This design was run with a modified .lib file in place of the original IHP SG13G2 PDK's. Gate delays, capacitances and power were changed (see the excerpt below), so these are not the results of the original IHP SG13G2. The PDK's .lef, .gds and wire RC files are unchanged.

--- src/rtl/key_event_queue.sv ---
// key_event_queue: synchronises keypad_controller outputs into the system
// clock domain, turns key_down edges into press/release events and queues
// them in a small first-word-fall-through FIFO with a valid/ready pop port.
// Dropped events on overflow are flagged and counted.
module key_event_queue #(
  parameter int DEPTH          = 4,
  parameter int KEY_W          = 4,
  parameter int REPORT_RELEASE = 1
) (
  input  logic                     clk,
  input  logic                     reset,
  input  logic                     key_down,
  input  logic                     valid_key,
  input  logic [KEY_W-1:0]         key,
  input  logic                     ev_ready,
  input  logic                     clr_overflow,
  output logic                     ev_valid,
  output logic [KEY_W-1:0]         ev_key,
  output logic                     ev_press,
  output logic [$clog2(DEPTH):0]   count,
  output logic                     overflow,
  output logic [7:0]               drop_count
);

  localparam int PW = $clog2(DEPTH);
  localparam int CW = PW + 1;
  localparam logic [PW-1:0] PTR_ONE = PW'(1);
  localparam logic [CW-1:0] CNT_ONE = CW'(1);
  localparam logic [CW-1:0] CNT_FULL = CW'(DEPTH);
  localparam logic [CW-1:0] CNT_ZERO = {CW{1'b0}};
  localparam logic REL_EN = (REPORT_RELEASE != 0);

  // Two-flop synchronisers plus the delayed copy used for edge detection
  logic kd_s1, kd_s2, kd_d;
  logic vk_s1, vk_s2;
  logic [KEY_W-1:0] last_key;

  // FIFO storage: entry = {type, code}, type 1 = press
  logic [KEY_W:0]  mem [DEPTH];
  logic [PW-1:0]   wr_ptr, rd_ptr;

  // Combinational control
  logic            press_evt, release_evt, push_evt;
  logic [KEY_W:0]  push_data;
  logic            full, do_pop, do_push, drop;
  logic [CW-1:0]   count_next;
  logic [PW-1:0]   rd_next;
  logic [KEY_W:0]  head_data;

  // Edge detection, push/pop arbitration and next-head selection
  always_comb begin
    press_evt   = kd_s2 & ~kd_d & vk_s2;
    release_evt = ~kd_s2 & kd_d & vk_s2 & REL_EN;
    push_evt    = press_evt | release_evt;
    // A release reports the key that was pressed, not whatever key shows now
    if (press_evt) begin
      push_data = {1'b1, key};
    end else begin
      push_data = {1'b0, last_key};
    end
    full    = (count == CNT_FULL);
    do_pop  = ev_valid & ev_ready;
    // When full, a simultaneous pop frees the slot so the push is accepted
    do_push = push_evt & (~full | do_pop);
    drop    = push_evt & full & ~do_pop;
    case ({do_push, do_pop})
      2'b10:   count_next = count + CNT_ONE;
      2'b01:   count_next = count - CNT_ONE;
      default: count_next = count;
    endcase
    if (do_pop) begin
      rd_next = rd_ptr + PTR_ONE;
    end else begin
      rd_next = rd_ptr;
    end
    // Head register: bypass the incoming entry when it becomes the only one,
    // otherwise show the stored entry; hold the last value when going empty
    if (count_next == CNT_ZERO) begin
      head_data = {ev_press, ev_key};
    end else if (do_push && (count == CW'(do_pop))) begin
      head_data = push_data;
    end else begin
      head_data = mem[rd_next];
    end
  end

  // Synchronise key_down/valid_key and remember the pressed key code
  always_ff @(posedge clk or posedge reset) begin
    if (reset) begin
      kd_s1    <= 1'b0;
      kd_s2    <= 1'b0;
      kd_d     <= 1'b0;
      vk_s1    <= 1'b0;
      vk_s2    <= 1'b0;
      last_key <= {KEY_W{1'b0}};
    end else begin
      kd_s1 <= key_down;
      kd_s2 <= kd_s1;
      kd_d  <= kd_s2;
      vk_s1 <= valid_key;
      vk_s2 <= vk_s1;
      if (press_evt) begin
        last_key <= key;
      end else begin
        last_key <= last_key;
      end
    end
  end

  // FIFO storage writes
  always_ff @(posedge clk or posedge reset) begin
    if (reset) begin
      for (int i = 0; i < DEPTH; i++) begin
        mem[i] <= {(KEY_W + 1){1'b0}};
      end
    end else if (do_push) begin
      mem[wr_ptr] <= push_data;
    end else begin
      mem[wr_ptr] <= mem[wr_ptr];
    end
  end

  // Pointers, occupancy and registered head/valid outputs
  always_ff @(posedge clk or posedge reset) begin
    if (reset) begin
      wr_ptr   <= {PW{1'b0}};
      rd_ptr   <= {PW{1'b0}};
      count    <= CNT_ZERO;
      ev_valid <= 1'b0;
      ev_key   <= {KEY_W{1'b0}};
      ev_press <= 1'b0;
    end else begin
      if (do_push) begin
        wr_ptr <= wr_ptr + PTR_ONE;
      end else begin
        wr_ptr <= wr_ptr;
      end
      rd_ptr   <= rd_next;
      count    <= count_next;
      ev_valid <= (count_next != CNT_ZERO);
      ev_key   <= head_data[KEY_W-1:0];
      ev_press <= head_data[KEY_W];
    end
  end

  // Sticky overflow flag and saturating drop counter; clear beats a drop
  always_ff @(posedge clk or posedge reset) begin
    if (reset) begin
      overflow   <= 1'b0;
      drop_count <= 8'd0;
    end else if (clr_overflow) begin
      overflow   <= 1'b0;
      drop_count <= 8'd0;
    end else if (drop) begin
      overflow <= 1'b1;
      if (drop_count != 8'hFF) begin
        drop_count <= drop_count + 8'd1;
      end else begin
        drop_count <= drop_count;
      end
    end else begin
      overflow   <= overflow;
      drop_count <= drop_count;
    end
  end

endmodule

--- config.mk ---
export PLATFORM = ihp-sg13g2
export DESIGN_NAME = key_event_queue
export DESIGN_NICKNAME = d
export VERILOG_FILES = /design/src/rtl/key_event_queue.sv
export SDC_FILE = /design/constraint.sdc
export NUM_CORES = 1
export LEC_CHECK = 0
export ABC_AREA = 1
export BUFFER_PORTS_ARGS = -buffer_cell sg13g2_buf_4
export CORE_UTILIZATION = 63
export CTS_CLUSTER_SIZE = 6
export DETAILED_ROUTE_END_ITERATION = 6
export LIB_FILES = /design/modified/sg13g2_stdcell_typ_1p20V_25C.lib
export MAX_ROUTING_LAYER = Metal4
export PLACE_DENSITY = 0.89
export SLEW_MARGIN = 10
export SYNTH_ARGS = -nofsm -noshare
export SYNTH_HDL_FRONTEND = slang
export SYNTH_SLANG_ARGS = --single-unit
--- constraint.sdc ---
create_clock -name clk -period 5.63 [get_ports clk]
set_clock_uncertainty 0.15 [all_clocks]
set_input_delay 1.4075 -clock clk [delete_from_list [all_inputs] [get_ports clk]]
set_output_delay 1.4075 -clock clk [all_outputs]
set_load 0.005 [all_outputs]
--- ihp-sg13g2_excerpts/config.mk ---
# Excerpt of ihp-sg13g2/config.mk
# The design's config.mk overrides what is set with ?=.
export DONT_USE_CELLS += \
sg13g2_lgcp_1 \
sg13g2_sighold \
sg13g2_slgcp_1 \
sg13g2_dfrbp_2
export IO_PLACER_V ?= Metal2
export IO_PLACER_H ?= Metal3
export MIN_ROUTING_LAYER    ?= Metal2
export MAX_ROUTING_LAYER    ?= Metal5
--- ihp-sg13g2_excerpts/tech.lef ---
# Excerpt of ihp-sg13g2/lef/sg13g2_tech.lef
LAYER Metal2
  TYPE ROUTING ;
  DIRECTION VERTICAL ;
  PITCH 0.48 ;
  WIDTH 0.20 ;
END Metal2
LAYER Metal3
  TYPE ROUTING ;
  DIRECTION HORIZONTAL ;
  PITCH 0.42 ;
  WIDTH 0.20 ;
END Metal3
LAYER Metal4
  TYPE ROUTING ;
  DIRECTION VERTICAL ;
  PITCH 0.48 ;
  WIDTH 0.20 ;
END Metal4
LAYER Metal5
  TYPE ROUTING ;
  DIRECTION HORIZONTAL ;
  PITCH 0.42 ;
  WIDTH 0.20 ;
END Metal5
# Excerpt of ihp-sg13g2/lef/sg13g2_stdcell.lef
SITE CoreSite
  CLASS CORE ;
  SIZE 0.48 BY 3.78 ;
END CoreSite
--- ihp-sg13g2_excerpts/setRC.tcl ---
# Excerpt of ihp-sg13g2/setRC.tcl
# kohm/um and pF/um, for estimates until the routed wires are extracted.
set_layer_rc -layer Metal2 -resistance 2.53519E-03 -capacitance 1.69121E-04
set_layer_rc -layer Metal3 -resistance 1.54329E-03 -capacitance 1.82832E-04
set_layer_rc -layer Metal4 -resistance 6.31424E-04 -capacitance 1.66454E-04
set_layer_rc -layer Metal5 -resistance 6.84051E-04 -capacitance 8.57431E-05
set_wire_rc -signal -resistance 2.07259E-03 -capacitance 1.73072E-04
set_wire_rc -clock -resistance 2.48603E-03 -capacitance 1.44812E-04
--- ihp-sg13g2_excerpts/modified/cells.lib ---
/* modified .lib: these are not the original PDK's values */
/* Excerpt of the modified library that the flow read. It holds, for a selection of cell families,
   the type with the most total area after synthesis of run 1. It also covers part of the worst
   setup path after layout of run 1. Delay tables are given for some arcs of that path, cut to the
   rows and columns near its slews and loads. Further tables are examples, with their first few
   index points only. Other cells, attributes and tables are omitted. */
/* /design/modified/sg13g2_stdcell_typ_1p20V_25C.lib (modified) */
library (sg13g2_stdcell_typ_1p20V_25C) {
  delay_model : table_lookup;
  capacitive_load_unit (1,pf);
  leakage_power_unit : "1pW";
  time_unit : "1ns";
  voltage_unit : "1V";
  input_threshold_pct_fall : 50;
  input_threshold_pct_rise : 50;
  nom_voltage : 1.2;
  output_threshold_pct_fall : 50;
  output_threshold_pct_rise : 50;
  slew_lower_threshold_pct_fall : 20;
  slew_lower_threshold_pct_rise : 20;
  slew_upper_threshold_pct_fall : 80;
  slew_upper_threshold_pct_rise : 80;
  power_lut_template (POWER_7x7ds1) {
    variable_1 : input_transition_time;
    variable_2 : total_output_net_capacitance;
  }
  lu_table_template (TIMING_DELAY_7x7ds1) {
    variable_1 : input_net_transition;
    variable_2 : total_output_net_capacitance;
  }
  power_lut_template (passive_POWER_7x1ds1) {
    variable_1 : input_transition_time;
  }
  cell (sg13g2_a221oi_1) {
    area : 14.5152;
    cell_leakage_power : 153.12;
    pin (Y) {
      direction : "output";
      function : "!((A1*A2)+(B1*B2)+C1)";
      timing () {
        related_pin : "A1";
        timing_sense : negative_unate;
        timing_type : combinational;
        cell_rise (TIMING_DELAY_7x7ds1) {
          index_1 ("0.0186, 0.0966");
          index_2 ("0.001, 0.0234");
          values ( \
            "0.160185, 0.461025", \
            "0.202706, 0.5067" \
          );
        }
      }
    }
    pin (A1) {
      direction : "input";
      capacitance : 0.00317421;
      rise_capacitance : 0.00314714;
      fall_capacitance : 0.00320128;
    }
    pin (A2) {
      direction : "input";
      capacitance : 0.00321264;
      rise_capacitance : 0.00326431;
      fall_capacitance : 0.00316098;
    }
    pin (B1) {
      direction : "input";
      capacitance : 0.00312925;
      rise_capacitance : 0.00312034;
      fall_capacitance : 0.00313815;
    }
    pin (B2) {
      direction : "input";
      capacitance : 0.00323203;
      rise_capacitance : 0.00330122;
      fall_capacitance : 0.00316286;
    }
    pin (C1) {
      direction : "input";
      capacitance : 0.00305581;
      rise_capacitance : 0.00313871;
      fall_capacitance : 0.00297292;
    }
  }
  cell (sg13g2_buf_1) {
    area : 7.2576;
    cell_leakage_power : 115.833;
    pin (X) {
      direction : "output";
      function : "A";
      timing () {
        related_pin : "A";
        timing_sense : positive_unate;
        timing_type : combinational;
        cell_fall (TIMING_DELAY_7x7ds1) {
          index_1 ("0.0966, 0.174");
          index_2 ("0.001, 0.0234, 0.039");
          values ( \
            "0.0948842, 0.157771, 0.196564", \
            "0.117017, 0.181445, 0.220359" \
          );
        }
      }
    }
    pin (A) {
      direction : "input";
      capacitance : 0.00228602;
      rise_capacitance : 0.00231566;
      fall_capacitance : 0.00225639;
    }
  }
  cell (sg13g2_dfrbpq_1) {
    area : 48.9888;
    cell_leakage_power : 576.883;
    pin (Q) {
      direction : "output";
      function : "IQ";
      timing () {
        related_pin : "CLK";
        timing_sense : non_unate;
        timing_type : rising_edge;
        cell_rise (TIMING_DELAY_7x7ds1) {
          index_1 ("0.0186, 0.0966");
          index_2 ("0.001, 0.0234");
          values ( \
            "0.204769, 0.290238", \
            "0.253987, 0.34021" \
          );
        }
      }
    }
    pin (CLK) {
      direction : "input";
      capacitance : 0.00299125;
      rise_capacitance : 0.0032069;
      fall_capacitance : 0.00273967;
      internal_power () {
        rise_power (passive_POWER_7x1ds1) {
          index_1 ("0.0186, 0.0966, 0.174");
          values ( \
            "0.0132562, 0.0127926, 0.0128243" \
          );
        }
      }
    }
    pin (D) {
      direction : "input";
      capacitance : 0.00153319;
      rise_capacitance : 0.00152229;
      fall_capacitance : 0.0015441;
    }
    pin (RESET_B) {
      direction : "input";
      capacitance : 0.00549359;
      rise_capacitance : 0.00550432;
      fall_capacitance : 0.00548465;
    }
    ff (IQ,IQN) {
      clear : "RESET_B'";
      clocked_on : "CLK";
      next_state : "D";
    }
  }
  cell (sg13g2_inv_1) {
    area : 5.4432;
    cell_leakage_power : 68.6735;
    pin (Y) {
      direction : "output";
      function : "!(A)";
      timing () {
        related_pin : "A";
        timing_sense : negative_unate;
        timing_type : combinational;
        cell_rise (TIMING_DELAY_7x7ds1) {
          index_1 ("0.0186, 0.0966");
          index_2 ("0.001, 0.0234");
          values ( \
            "0.0199478, 0.08235", \
            "0.0386384, 0.123558" \
          );
        }
      }
    }
    pin (A) {
      direction : "input";
      capacitance : 0.0026954;
      rise_capacitance : 0.00274405;
      fall_capacitance : 0.00264677;
    }
  }
  cell (sg13g2_nand2_1) {
    area : 7.2576;
    cell_leakage_power : 105.619;
    pin (Y) {
      direction : "output";
      function : "!(A*B)";
      timing () {
        related_pin : "A";
        timing_sense : negative_unate;
        timing_type : combinational;
        cell_fall (TIMING_DELAY_7x7ds1) {
          index_1 ("0.0966, 0.174");
          index_2 ("0.001, 0.0234, 0.039");
          values ( \
            "0.0582243, 0.182159, 0.253195", \
            "0.07235, 0.221318, 0.297209" \
          );
        }
      }
      timing () {
        related_pin : "B";
        timing_sense : negative_unate;
        timing_type : combinational;
        cell_fall (TIMING_DELAY_7x7ds1) {
          index_1 ("0.0186, 0.0966");
          index_2 ("0.001, 0.0234, 0.039, 0.0648");
          values ( \
            "0.038567, 0.140993, 0.211045, 0.32683", \
            "0.0656638, 0.181566, 0.252481, 0.368552" \
          );
        }
      }
      internal_power () {
        related_pin : "B";
        rise_power (POWER_7x7ds1) {
          index_1 ("0.0186, 0.0966");
          index_2 ("0.001, 0.0234, 0.039");
          values ( \
            "0.0020716, 0.00222829, 0.00220208", \
            "0.00190959, 0.00208372, 0.00208924" \
          );
        }
      }
    }
    pin (A) {
      direction : "input";
      capacitance : 0.00320338;
      rise_capacitance : 0.00324968;
      fall_capacitance : 0.00315708;
    }
    pin (B) {
      direction : "input";
      capacitance : 0.00330571;
      rise_capacitance : 0.00343659;
      fall_capacitance : 0.00317482;
    }
  }
  cell (sg13g2_nor2_1) {
    area : 7.2576;
    cell_leakage_power : 66.3388;
    pin (Y) {
      direction : "output";
      function : "!(A+B)";
      timing () {
        related_pin : "A";
        timing_sense : negative_unate;
        timing_type : combinational;
        cell_rise (TIMING_DELAY_7x7ds1) {
          index_1 ("0.0186, 0.0966");
          index_2 ("0.001, 0.0234, 0.039");
          values ( \
            "0.0549517, 0.226521, 0.344132", \
            "0.0859499, 0.267292, 0.385299" \
          );
        }
      }
    }
    pin (A) {
      direction : "input";
      capacitance : 0.00346638;
      rise_capacitance : 0.00343389;
      fall_capacitance : 0.00349887;
    }
    pin (B) {
      direction : "input";
      capacitance : 0.00332773;
      rise_capacitance : 0.00341176;
      fall_capacitance : 0.00324369;
    }
  }
  cell (sg13g2_o21ai_1) {
    area : 9.072;
    cell_leakage_power : 146.902;
    pin (Y) {
      direction : "output";
      function : "!((A1+A2)*B1)";
      timing () {
        related_pin : "A2";
        timing_sense : negative_unate;
        timing_type : combinational;
        cell_rise (TIMING_DELAY_7x7ds1) {
          index_1 ("0.0186, 0.0966");
          index_2 ("0.001, 0.0234, 0.039");
          values ( \
            "0.0666715, 0.246655, 0.369059", \
            "0.100203, 0.287271, 0.410076" \
          );
        }
      }
      internal_power () {
        related_pin : "B1";
        rise_power (POWER_7x7ds1) {
          index_1 ("0.0186, 0.0966");
          index_2 ("0.001, 0.0234");
          values ( \
            "0.00314157, 0.00409425", \
            "0.00285707, 0.00365642" \
          );
        }
      }
    }
    pin (A1) {
      direction : "input";
      capacitance : 0.00296696;
      rise_capacitance : 0.00304848;
      fall_capacitance : 0.00288545;
    }
    pin (A2) {
      direction : "input";
      capacitance : 0.00293973;
      rise_capacitance : 0.00310424;
      fall_capacitance : 0.00277522;
    }
    pin (B1) {
      direction : "input";
      capacitance : 0.00282447;
      rise_capacitance : 0.00290367;
      fall_capacitance : 0.00274528;
    }
  }
  cell (sg13g2_xnor2_1) {
    area : 14.5152;
    cell_leakage_power : 288.255;
    pin (Y) {
      direction : "output";
      function : "!(A^B)";
      timing () {
        related_pin : "A";
        timing_sense : non_unate;
        timing_type : combinational;
        cell_rise (TIMING_DELAY_7x7ds1) {
          index_1 ("0.0186, 0.0966, 0.174");
          index_2 ("0.001, 0.0234, 0.039");
          values ( \
            "0.100089, 0.343004, 0.508478", \
            "0.150766, 0.402193, 0.568337", \
            "0.182247, 0.453315, 0.620895" \
          );
        }
      }
    }
    pin (A) {
      direction : "input";
      capacitance : 0.00607153;
      rise_capacitance : 0.00610738;
      fall_capacitance : 0.00603569;
    }
    pin (B) {
      direction : "input";
      capacitance : 0.00549537;
      rise_capacitance : 0.00551838;
      fall_capacitance : 0.00547237;
    }
  }
}
# results with the modified .lib
# The excerpt's cells in the synthesized netlist of run 1
synth_cell_usage:
  columns: ["cell", "count", "area_um2"]
  rows:
  - ["dfrbpq_1", 51, 2498.4]
  - ["nand2_1", 126, 914.5]
  - ["o21ai_1", 32, 290.3]
  - ["inv_1", 37, 201.4]
  - ["a221oi_1", 4, 58.1]
  - ["nor2_1", 7, 50.8]
  - ["buf_1", 3, 21.8]
  - ["xnor2_1", 1, 14.5]
  - ["types not in the excerpt (11)", 72, 685.8]
  - ["total", 333, 4735.6]

# Cell delays on the worst setup path of the routed design of run 1
# Extracted parasitics: loads include the wires, and delays are computed at the effective capacitance, not at the whole load.
layout_path_start:
  path_kind: "in2reg"
  port_arrival_ns: 1.4075
layout_arcs:
  columns: ["cell", "arc", "edge_in_out", "input_wire_delay_ns", "input_transition_ns", "fanout", "load_cap_pF", "arc_delay_ns"]
  rows:
  - ["buf_4", "A->X", "rise->rise", 0.0000, 0.0001, 1, 0.0039, 0.0703]
  - ["nand2_1", "B->Y", "rise->fall", 0.0000, 0.0234, 6, 0.0283, 0.1651]
  - ["nand2b_1", "B->Y", "fall->rise", 0.0003, 0.1848, 1, 0.0041, 0.0899]
  - ["nand2_1", "B->Y", "rise->fall", 0.0000, 0.0671, 5, 0.0202, 0.1500]
  - ["buf_1", "A->X", "fall->fall", 0.0002, 0.1396, 5, 0.0191, 0.1586]
  - ["inv_1", "A->Y", "fall->rise", 0.0002, 0.0769, 5, 0.0216, 0.1067]
  - ["buf_1", "A->X", "rise->rise", 0.0001, 0.1008, 5, 0.0200, 0.1555]
  - ["nand2_1", "A->Y", "rise->fall", 0.0001, 0.0992, 1, 0.0071, 0.0927]
  - ["nand3_1", "A->Y", "fall->rise", 0.0001, 0.0695, 1, 0.0054, 0.0615]
  - ["nand2_1", "B->Y", "rise->fall", 0.0000, 0.0613, 1, 0.0035, 0.0659]
  - ["o21ai_1", "A2->Y", "fall->rise", 0.0000, 0.0412, 1, 0.0044, 0.1037]
  - ["nand2_1", "B->Y", "rise->fall", 0.0000, 0.0928, 1, 0.0051, 0.0855]
  - ["nand2_1", "A->Y", "fall->rise", 0.0000, 0.0569, 1, 0.0032, 0.0444]
layout_path_end:
  arrival_ns: 2.7586
  required_time_ns: 5.5878
  path_slack_ns: 2.8292

# results with the modified .lib
==> out/qor.txt, run 1 <==
Final setup viols: 0
worst skew pair latency: 0.27 ns
vias in the first global route: 2,259
Final TNS setup: 0 ns
GPL Wtd Cong: 0.545
first-pass iteration count of the detailed router: 4
CTS tree: done
RSZ-0062 raised after global routing: no
Core Box Area: 0.00719 mm²
Clk pwr share: 13.3%
Slew @ Worst Pin: 0.274 ns
Post-CTS Hold Buffers: 0
H-tree depth: 3
I/O pin total: 28
root buf cell: buf_4
# port buffers: 27
Vias/cell: 6.06
die height: 122 µm
max cap viols: 0
Pint: 1120 µW
crit path capture type: flop
Hold Path Depth: 0
Logic pwr share: 30.6%
Metal4 WL: 394 µm
Area Growth Syn to Fin: 13.7%
CTS max path bufs: 2
DRC violations left: 0
dominant cell type by area after synthesis: dfrbpq_1
Syn Inst Count: 333
Die Area: 0.0148 mm²
fraction of power spent switching nets: 25.6%
GRT Resource Usage Total: 11.4%
Reg power frac: 56.0%
Hold WC Path Type: reg2reg
sw power: 388 µW
Mapped Avg Cell Area: 14.2 µm²
cell area after synthesis: 0.00474 mm²
R2R Path End: ev_key[2]
Well Taps: 0
area of the multi-input gates: 0.00198 mm²
DR WL Metal3: 3570 µm
Slew HR: 89.1%
R2R depth: 9
top cells by area, synth: dfrbpq_1 (53%), nand2_1 (19%), nand3_1 (7.5%)
initial antenna violation count: 0
initial DRC count: 141
Synth Flop Type: dfrbpq_1
worst hold margin: 0.111 ns
commonest non-fill, non-tap cells in the layout: nand2_1 (126), dfrbpq_1 (51), inv_1 (42)
Yosys cell types: 19
remaining global-route overflow: 0
Syn. warnings: 1
DRT Metal2 WL: 4200 µm
post-route minimum period: 2.80 ns
Synth top area share: 52.8%
ANT nets after route: 0
ANT cells: 0
initial core utilization: 65.9%
commonest non-fill, non-tap cell in the layout: nand2_1
FF-to-FF Start: kd_s2
CP Data Arrival Time: 2.76 ns
post-synthesis sequential area ratio: 52.8%
max-fanout violation count: 0
post-cts sizing count: 0
row count: 22
CTS buffer count: 9
Final nets: 395
final-layout fill cell count: 335
status: complete, no violations
hold endpoint: vk_s2
largest net degree at the start of global routing: 9
clk slew on worst S/H paths: 0.06 ns
min-delay src: vk_s1
Peak VDD IR: 5.96 mV
fin crit share: 49.7%
P_leak: 0.153 µW
Post-CTS Setup Bufs: 0
Fmax: 357 MHz
power per cell area: 281 mW/mm²
WP data required: 5.59 ns
Synthesized Nets: 343
global-route wire length before repair: 13,600 µm
detailed placer's ending HPWL: 6390 µm
Crit Path Max Fanout: 6
clock sinks: 51
Slew Viols, Final: 0
endpoints failing hold: 0
crit path launch type: input pin
final wirelength: 8170 µm
flip-flop and latch area: 0.00250 mm²
DR WL/cell: 21.1 µm
r2r setup slk: 3.71 ns
Synth Register Bits: 51
share of cells above drive strength 1: 12.9%
Worst Setup Path Type: in2reg
die width: 122 µm
DR vias: 2,352
through the flow:
stage	worst slack (ns)	power [µW]	instance area [µm²]	cells	utilization [%]
3_5_place_dp	2.58	1320	5230	374	72.8
2_1_floorplan	2.81	1150	4740	333	-
6_report	2.83	1510	5390	388	74.9
4_1_cts	2.86	1510	5390	388	74.9
5_1_grt	2.64	1600	5390	388	74.9
3_3_place_gp	2.67	1290	5230	374	72.8
worst max path at each step:
stage               startpoint         to  slack [ns]  cells after the start
finish                ev_ready  ev_key[1]        2.83                     13
global route          ev_ready  ev_key[1]        2.64                     13
CTS                   ev_ready  ev_key[1]        2.86                     13
detailed placement    ev_ready  ev_key[1]        2.58                     13
global placement      ev_ready  ev_key[2]        2.67                     13
floorplan                reset   count[0]        2.81                      1
registers in the layout, indices dropped and copies added (netlist names), 2 cells and up:
name        count
drop_count      8
wr_ptr          2
count           3
last_key        4
rd_ptr          2
mem            20
ev_key          4
routing by layer:
metal / GRT usage, % / vias up / part of all wire, %
Metal2: 21.7 / 1061 / 51
Metal4: 0 / 0 / 4.8
Metal1: - / 1213 / -
Metal3: 12.2 / 78 / 44
Metal5: - / - / 0
power groups by stage:
stage          registers, µW  logic (µW)  clock network [µW]
3_5_place_dp             857         458                   0
6_report                 848         463                 202
4_1_cts                  848         460                 205
2_1_floorplan            838         307                   0
5_1_grt                  858         521                 217
3_3_place_gp             853         438                   0
critical path, stage by stage:
cell	delay, ns
buf_4	0.07
nand2_1	0.17
nand2b_1	0.09
nand2_1	0.15
buf_1	0.16
inv_1	0.11
buf_1	0.16
nand2_1	0.09
nand3_1	0.06
nand2_1	0.07
o21ai_1	0.10
nand2_1	0.09
nand2_1	0.04
synth_stat cells, drive strengths merged, types with 2 or more instances:
master,n
nand2,133
dfrbpq,51
inv,40
nand3,39
o21ai,32
nand2b,12
nor2,10
a221oi,4
buf,4
nand4,3
nor3,2
logic make-up (layout without fill, tap and decap cells):
family	Yosys count	count (layout)	share of synthesized area [%]
AOI/OAI and AO/OA	37	37	7.62
xor gates and xnor gates	1	1	0.307
buffers and inverters	44	99	5.36
DFF	51	51	52.8
and+or+nand+nor	200	200	33.9
area by class of cell:
cell class | instances | area share, %
Clock buffer | 9 | 2.43
Sequential cell | 51 | 46.4
Clock inverter | 5 | 0.505
Multi-Input combinational cell | 238 | 36.8
Inverter | 40 | 4.14
Timing Repair Buffer | 45 | 9.70
Power figures use the tool's default switching activity.
==> inputs of run 2 (changes only) <==
Settings changed: CORE_UTILIZATION 63 to 58, PLACE_DENSITY 0.89 to 0.83.
Clock period 5.63 ns to 2.66 ns, I/O delays scaled along.
# results with the modified .lib
==> out/qor.txt, run 2 (synthesis results as in run 1) <==
GRT Metal4 Usage: 0% (unchanged)
CTS tree: done
GPL Wtd Cong: 0.535 (-1.9%)
Slew @ Worst Pin: 0.270 ns (-0.00440 ns)
pre-CTS WS: 0.481 ns (-2.10 ns)
Slew HR: 89.2% (+0.18 points)
Die Area: 0.0157 mm² (+6.1%)
initial antenna violation count: 0 (unchanged)
ANT cells: 0 (unchanged)
Metal2 Use GR: 18.1% (-3.6 points)
max cap viols: 0 (unchanged)
die width: 125 µm (+3.0%)
Hold WC Path Type: reg2reg
power per cell area: 590 mW/mm² (+110%)
Worst Setup Path Type: in2reg
fin crit share: 72.0%
Power Total: 3170 µW (+110%)
number of flip-flops in the largest register: 20 (unchanged)
GR Util Metal3: 11.3% (-0.85 points)
detailed placer's ending HPWL: 6000 µm (-6.1%)
Final setup viols: 0 (unchanged)
Slew Viols, Final: 0 (unchanged)
P_leak: 0.193 µW (+26%)
DR vias: 2,232 (-5.1%)
Final nets: 394 (-0.25%)
status: complete, no violations
row count: 23 (+4.5%)
post-route minimum period: 1.91 ns
Area Growth Syn to Fin: 13.6%
I/O pin total: 28 (unchanged)
commonest non-fill, non-tap cell in the layout: nand2_1
Post-CTS Setup Bufs: 0 (unchanged)
ANT nets after route: 0 (unchanged)
DP Cell Count: 373 (-0.27%)
root buf cell: buf_4
clock sinks: 51 (unchanged)
Core Box Area: 0.00780 mm² (+8.6%)
# port buffers: 27 (unchanged)
vias in the first global route: 2,212 (-2.1%)
DRC violations left: 0 (unchanged)
max-fanout violation count: 0 (unchanged)
biggest regs: mem (20), drop_count (8)
WP data required: 2.62 ns (-2.97 ns)
share of cells above drive strength 1: 12.9% (+0.033 points)
Top reg by flops: mem
GRT Resource Usage Total: 9.97% (-1.4 points)
clk slew on worst S/H paths: 0.05 ns (about the same)
CTS max path bufs: 2 (unchanged)
die height: 125 µm (+3.0%)
Fmax: 522 MHz
CTS buffer count: 9 (unchanged)
RSZ-0062 raised after global routing: no
Setup WS post-layout: 0.746 ns (-2.08 ns)
initial DRC count: 142 (+0.71%)
largest net degree at the start of global routing: 9 (unchanged)
worst skew pair latency: 0.26 ns (about the same)
Crit Path Max Fanout: 8 (+2)
initial core utilization: 60.7% (-5.2 points)
first-pass iteration count of the detailed router: 4 (unchanged)
r2r setup slk: 0.82 ns (-2.89 ns)
endpoints failing hold: 0 (unchanged)
global-route wire length before repair: 12,700 µm (-6.6%)
Post-CTS Hold Buffers: 0 (unchanged)
crit path capture type: flop
final wirelength: 7600 µm (-7.0%)
busiest grt layer: Metal2
DR WL/cell: 19.6 µm (-6.8%)
crit path launch type: input pin
commonest non-fill, non-tap cells in the layout: nand2_1 (126), dfrbpq_1 (51), inv_1 (42)
post-cts sizing count: 0 (unchanged)
non-filler cells, final: 387 (-0.26%)
remaining global-route overflow: 0 (unchanged)
H-tree depth: 3 (unchanged)
Final TNS setup: 0 ns (unchanged)
Vias/cell: 5.77 (-4.9%)
CP Data Arrival Time: 1.87 ns (-0.89 ns)
Well Taps: 0 (unchanged)
Peak VDD IR: 6.62 mV (+11%)
-- run 2: cell count changes in the layout (fill, tap and decap cells not counted) --
cell / before / now
buf_1: 18 / 17
-- run 2: worst paths after layout --
| check | from | to | cells after the start |
|---|---|---|---|
| max in group asynchronous | reset | kd_d | 4 |
| setup / recovery | ev_ready | ev_key[2] | 12 |
| min in group asynchronous | reset | wr_ptr[0] | 2 |
| setup reg to reg | drop_count[1] | drop_count[4] | 11 |
| hold reg to reg | kd_s1 | kd_s2 | 0 |
| hold / removal | kd_s1 | kd_s2 | 0 |
-- run 2: critical path: stages --
cell,delay [ns]
buf_4,0.07
nand2_1,0.17
inv_2,0.10
nand2_1,0.09
nand2_1,0.12
buf_1,0.20
nand2_1,0.09
nand3_1,0.07
nand2_1,0.07
o21ai_1,0.11
nand2_1,0.09
nand2_1,0.04
-- run 2: layer usage --
metal	wire length [µm]	share of wire [%]	up-vias
Metal2	3840	51	973
Metal1	-	-	1213
Metal4	223	2.9	0
Metal3	3530	46	46
Metal5	0	0	-
-- run 2: cell type report --
| type | instances | area, µm² |
|---|---|---|
| clock buffers | 9 | 131 |
| clock inverters | 5 | 27.2 |
| inverters | 40 | 223 |
| multi-input cells | 238 | 1980 |
| flip-flops and latches | 51 | 2500 |
| fillers | 383 | 2430 |
| repair buffers | 44 | 515 |
-- run 2: power breakdown --
| group | internal [µW] | total [µW] | switching [µW] |
|---|---|---|---|
| clock network | 256 | 425 | 168 |
| registers | 1660 | 1790 | 133 |
| logic | 460 | 955 | 495 |
-- run 2: through the flow --
stage | hold WS [ns] | utilization (%) | cell area (µm²)
final | 0.116 | 68.9 | 5380
after global routing | 0.117 | 68.9 | 5380
after CTS | 0.115 | 68.9 | 5380
after detailed placement | 0.0943 | 66.9 | 5220
after global placement | 0.0933 | 66.9 | 5220
after floorplan | 0.0930 | - | 4740
==> inputs of run 3 (changes only) <==
Settings changed: ABC_AREA 1 to 0, CORE_UTILIZATION 58 to 52, PLACE_DENSITY 0.83 to 0.79.
Clock period 2.66 ns to 1.73 ns, I/O delays scaled along.
# results with the modified .lib
==> out/qor.txt, run 3 <==
status: complete, but fails checks
failing checks: setup timing
Final nets: 329 (-16%)
Fmax: 572 MHz
max cap viols: 0 (unchanged)
Max stage delay on crit path: 0.28 ns (+0.08 ns)
Pint: 4790 µW (+100%)
simple-gate share of the synthesized area: 11.8% (-22 points)
worst skew pair latency: 0.26 ns (about the same)
CP cell instances: xor2_1 > buf_1 > nand2_2 > buf_8 > nor4_1 > xnor2_1 > nor2_1
WP data required: 1.68 ns (-0.94 ns)
detailed placer's ending HPWL: 6300 µm (+4.9%)
Slew HR: 89.9% (+0.62 points)
DP Area: 0.00546 mm² (+4.6%)
Worst Setup Path Type: reg2reg
Synth top area share: 53.9% (+1.1 points)
Yosys cell types: 28 (+9)
Mapped Avg Cell Area: 20.7 µm² (+46%)
global-route wire length before repair: 13,000 µm (+2.2%)
compound-gate portion of the synthesized area: 8.05% (+0.42 points)
Reg power frac: 47.4% (-9.1 points)
Clk pwr share: 11.5% (-1.9 points)
GRT Resource Usage Total: 9.73% (-0.25 points)
Final setup viols: 3 (+3)
ANT nets after route: 0 (unchanged)
flip-flop and latch area: 0.00251 mm² (+0.44%)
Setup WS post-layout: -0.0179 ns (-0.764 ns)
I/O pin total: 28 (unchanged)
post-route minimum period: 1.75 ns
non-filler cells, final: 324 (-16%)
area of the multi-input gates: 0.00204 mm² (+3.0%)
root buf cell: buf_4
endpoints failing hold: 0 (unchanged)
crit path launch type: flop
dominant cell type by area after synthesis: dfrbpq_1
Post-CTS Hold Buffers: 0 (unchanged)
Slowest-stage cell, CP: dfrbpq_2
initial antenna violation count: 0 (unchanged)
DR WL/cell: 24.3 µm (+24%)
CTS max path bufs: 2 (unchanged)
Syn. warnings: 1 (unchanged)
Die Area: 0.0168 mm² (+6.6%)
clock sinks: 51 (unchanged)
Peak VDD IR: 8.05 mV (+22%)
Hold WC Path Type: reg2reg
P_leak: 0.222 µW (+15%)
DR vias: 2,004 (-10%)
Logic pwr share: 41.1% (+11 points)
Bufs and invs on worst path: 2 (-1)
DP Cell Count: 302 (-19%)
Slew Viols, Final: 0 (unchanged)
Synth Register Bits: 51 (unchanged)
commonest non-fill, non-tap cell in the layout: buf_1
ANT cells: 0 (unchanged)
fraction of power spent switching nets: 18.8% (-6.3 points)
largest net degree at the start of global routing: 9 (unchanged)
die height: 129 µm (+3.3%)
initial core utilization: 54.4% (-6.3 points)
biggest regs: mem (20), drop_count (8)
initial DRC count: 137 (-3.5%)
Design Area, Final: 0.00572 mm² (+6.4%)
Power Total: 5900 µW (+86%)
top cells by area, synth: dfrbpq_1 (54%), mux2_1 (13%), mux4_1 (4.1%)
first-pass iteration count of the detailed router: 4 (unchanged)
most instantiated cells after synthesis: dfrbpq_1 (51), mux2_1 (33), a22oi_1 (15)
critical path's top delay family: XOR/XNOR gates
sw power: 1110 µW (+39%)
# port buffers: 27 (unchanged)
xor/xnor share of the synthesized area: 4.38% (+4.1 points)
mux contribution to synthesized area: 19.2% (+19 points)
Synth Flop Type: dfrbpq_1
clk slew on worst S/H paths: 0.05 ns (about the same)
RSZ-0062 raised after global routing: yes
CTS tree: done
Synthesized Nets: 234 (-32%)
H-tree depth: 3 (unchanged)
worst hold margin: 0.116 ns (+0.000170 ns)
cell area after synthesis: 0.00464 mm² (-2.0%)
main combinational cell family by area after synthesis: multiplexers
final-layout fill cell count: 390 (+1.8%)
CP Data Arrival Time: 1.70 ns (-0.17 ns)
Well Taps: 0 (unchanged)
CTS buffer count: 9 (unchanged)
Slew @ Worst Pin: 0.254 ns (-0.0154 ns)
fin crit share: 101%
share of cells above drive strength 1: 24.1% (+11 points)
Vias/cell: 6.19 (+7.2%)
vias in the first global route: 2,045 (-7.5%)
post-synthesis sequential area ratio: 53.9% (+1.1 points)
Core Box Area: 0.00853 mm² (+9.4%)
remaining global-route overflow: 0 (unchanged)
power per cell area: 1030 mW/mm² (+75%)
GPL Wtd Cong: 0.559 (+4.6%)
number of flip-flops in the largest register: 20 (unchanged)
DRC violations left: 0 (unchanged)
commonest non-fill, non-tap cells in the layout: buf_1 (48), dfrbpq_1 (45), buf_4 (37)
row count: 24 (+4.3%)
Top reg by flops: mem
Area Growth Syn to Fin: 23.4%
Syn Inst Count: 224 (-33%)
Crit Path Max Fanout: 7 (-1)
die width: 129 µm (+3.3%)
max-fanout violation count: 0 (unchanged)
crit path capture type: flop
count leader, synth: dfrbpq_1
final wirelength: 7890 µm (+3.8%)
-- run 3: changes by cell type after synthesis, sizes merged, moves of 12 or more --
cell / previous run / this run
xnor2: 1 / 13
mux2: 0 / 38
o21ai: 32 / 11
a22oi: 0 / 15
inv: 40 / 12
nand3: 39 / 5
nand2: 133 / 9
-- run 3: metal layers --
| layer | global-route usage (%) | vias to the layer above | wire length [µm] |
|---|---|---|---|
| Metal1 | - | 1046 | - |
| Metal2 | 17.9 | 909 | 4110 |
| Metal3 | 10.9 | 49 | 3470 |
| Metal4 | 0 | 0 | 309 |
| Metal5 | - | - | 0 |
-- run 3: logic make-up (layout without fill, tap and decap cells) --
kind of cell / count (synthesis) / count (layout)
AO/OA/AOI/OAI: 37 / 37
AND/OR/NAND/NOR: 59 / 59
flip-flops: 51 / 51
XOR/XNOR: 14 / 14
multiplexers: 43 / 43
buffers and inverters: 20 / 120
-- run 3: through the flow --
step | setup WS [ns] | setup TNS, ns | util [%]
3_3_place_gp | -0.136 | -1.51 | 63.9
4_1_cts | -0.0362 | -0.171 | 66.4
5_1_grt | -0.134 | -2.53 | 67.1
2_1_floorplan | -0.00581 | -0.00581 | -
3_5_place_dp | -0.219 | -3.12 | 63.9
6_report | -0.0179 | -0.0226 | 67.1
-- run 3: final timing paths --
path	from	endpoint	slack, ns	cells past startpoint
worst max-delay path	kd_s2	drop_count[2]	-0.02	7
worst min-delay path	vk_s1	vk_s2	0.12	0
worst max register to register	kd_s2	drop_count[2]	-0.02	7
worst min register to register	vk_s1	vk_s2	0.12	0
max in group asynchronous	reset	mem[8]	0.68	4
min in group asynchronous	reset	count[1]	0.43	3
-- run 3: layout make-up --
| cell class | count | area share [%] |
|---|---|---|
| inverters | 12 | 1.17 |
| repair buffers | 92 | 16.3 |
| multi-input cells | 153 | 35.7 |
| flip-flops and latches | 51 | 43.8 |
| clock inverters | 5 | 0.475 |
| clock buffers | 11 | 2.54 |
-- run 3: repair_timing --
action | CTS | global route
pin swaps | 5 | 8
gates resized for setup | 2 | 9
setup buffers | 3 | 3
endpoints found under the setup margin | 9 | 37
-- run 3: power groups by stage --
| stage | combinational, µW | sequential (µW) | clock [µW] |
|---|---|---|---|
| 5_1_grt | 2560 | 2830 | 739 |
| 4_1_cts | 2390 | 2780 | 695 |
| 3_5_place_dp | 2350 | 2810 | 0 |
| 3_3_place_gp | 2310 | 2800 | 0 |
| 2_1_floorplan | 1710 | 2720 | 0 |
| 6_report | 2420 | 2790 | 681 |
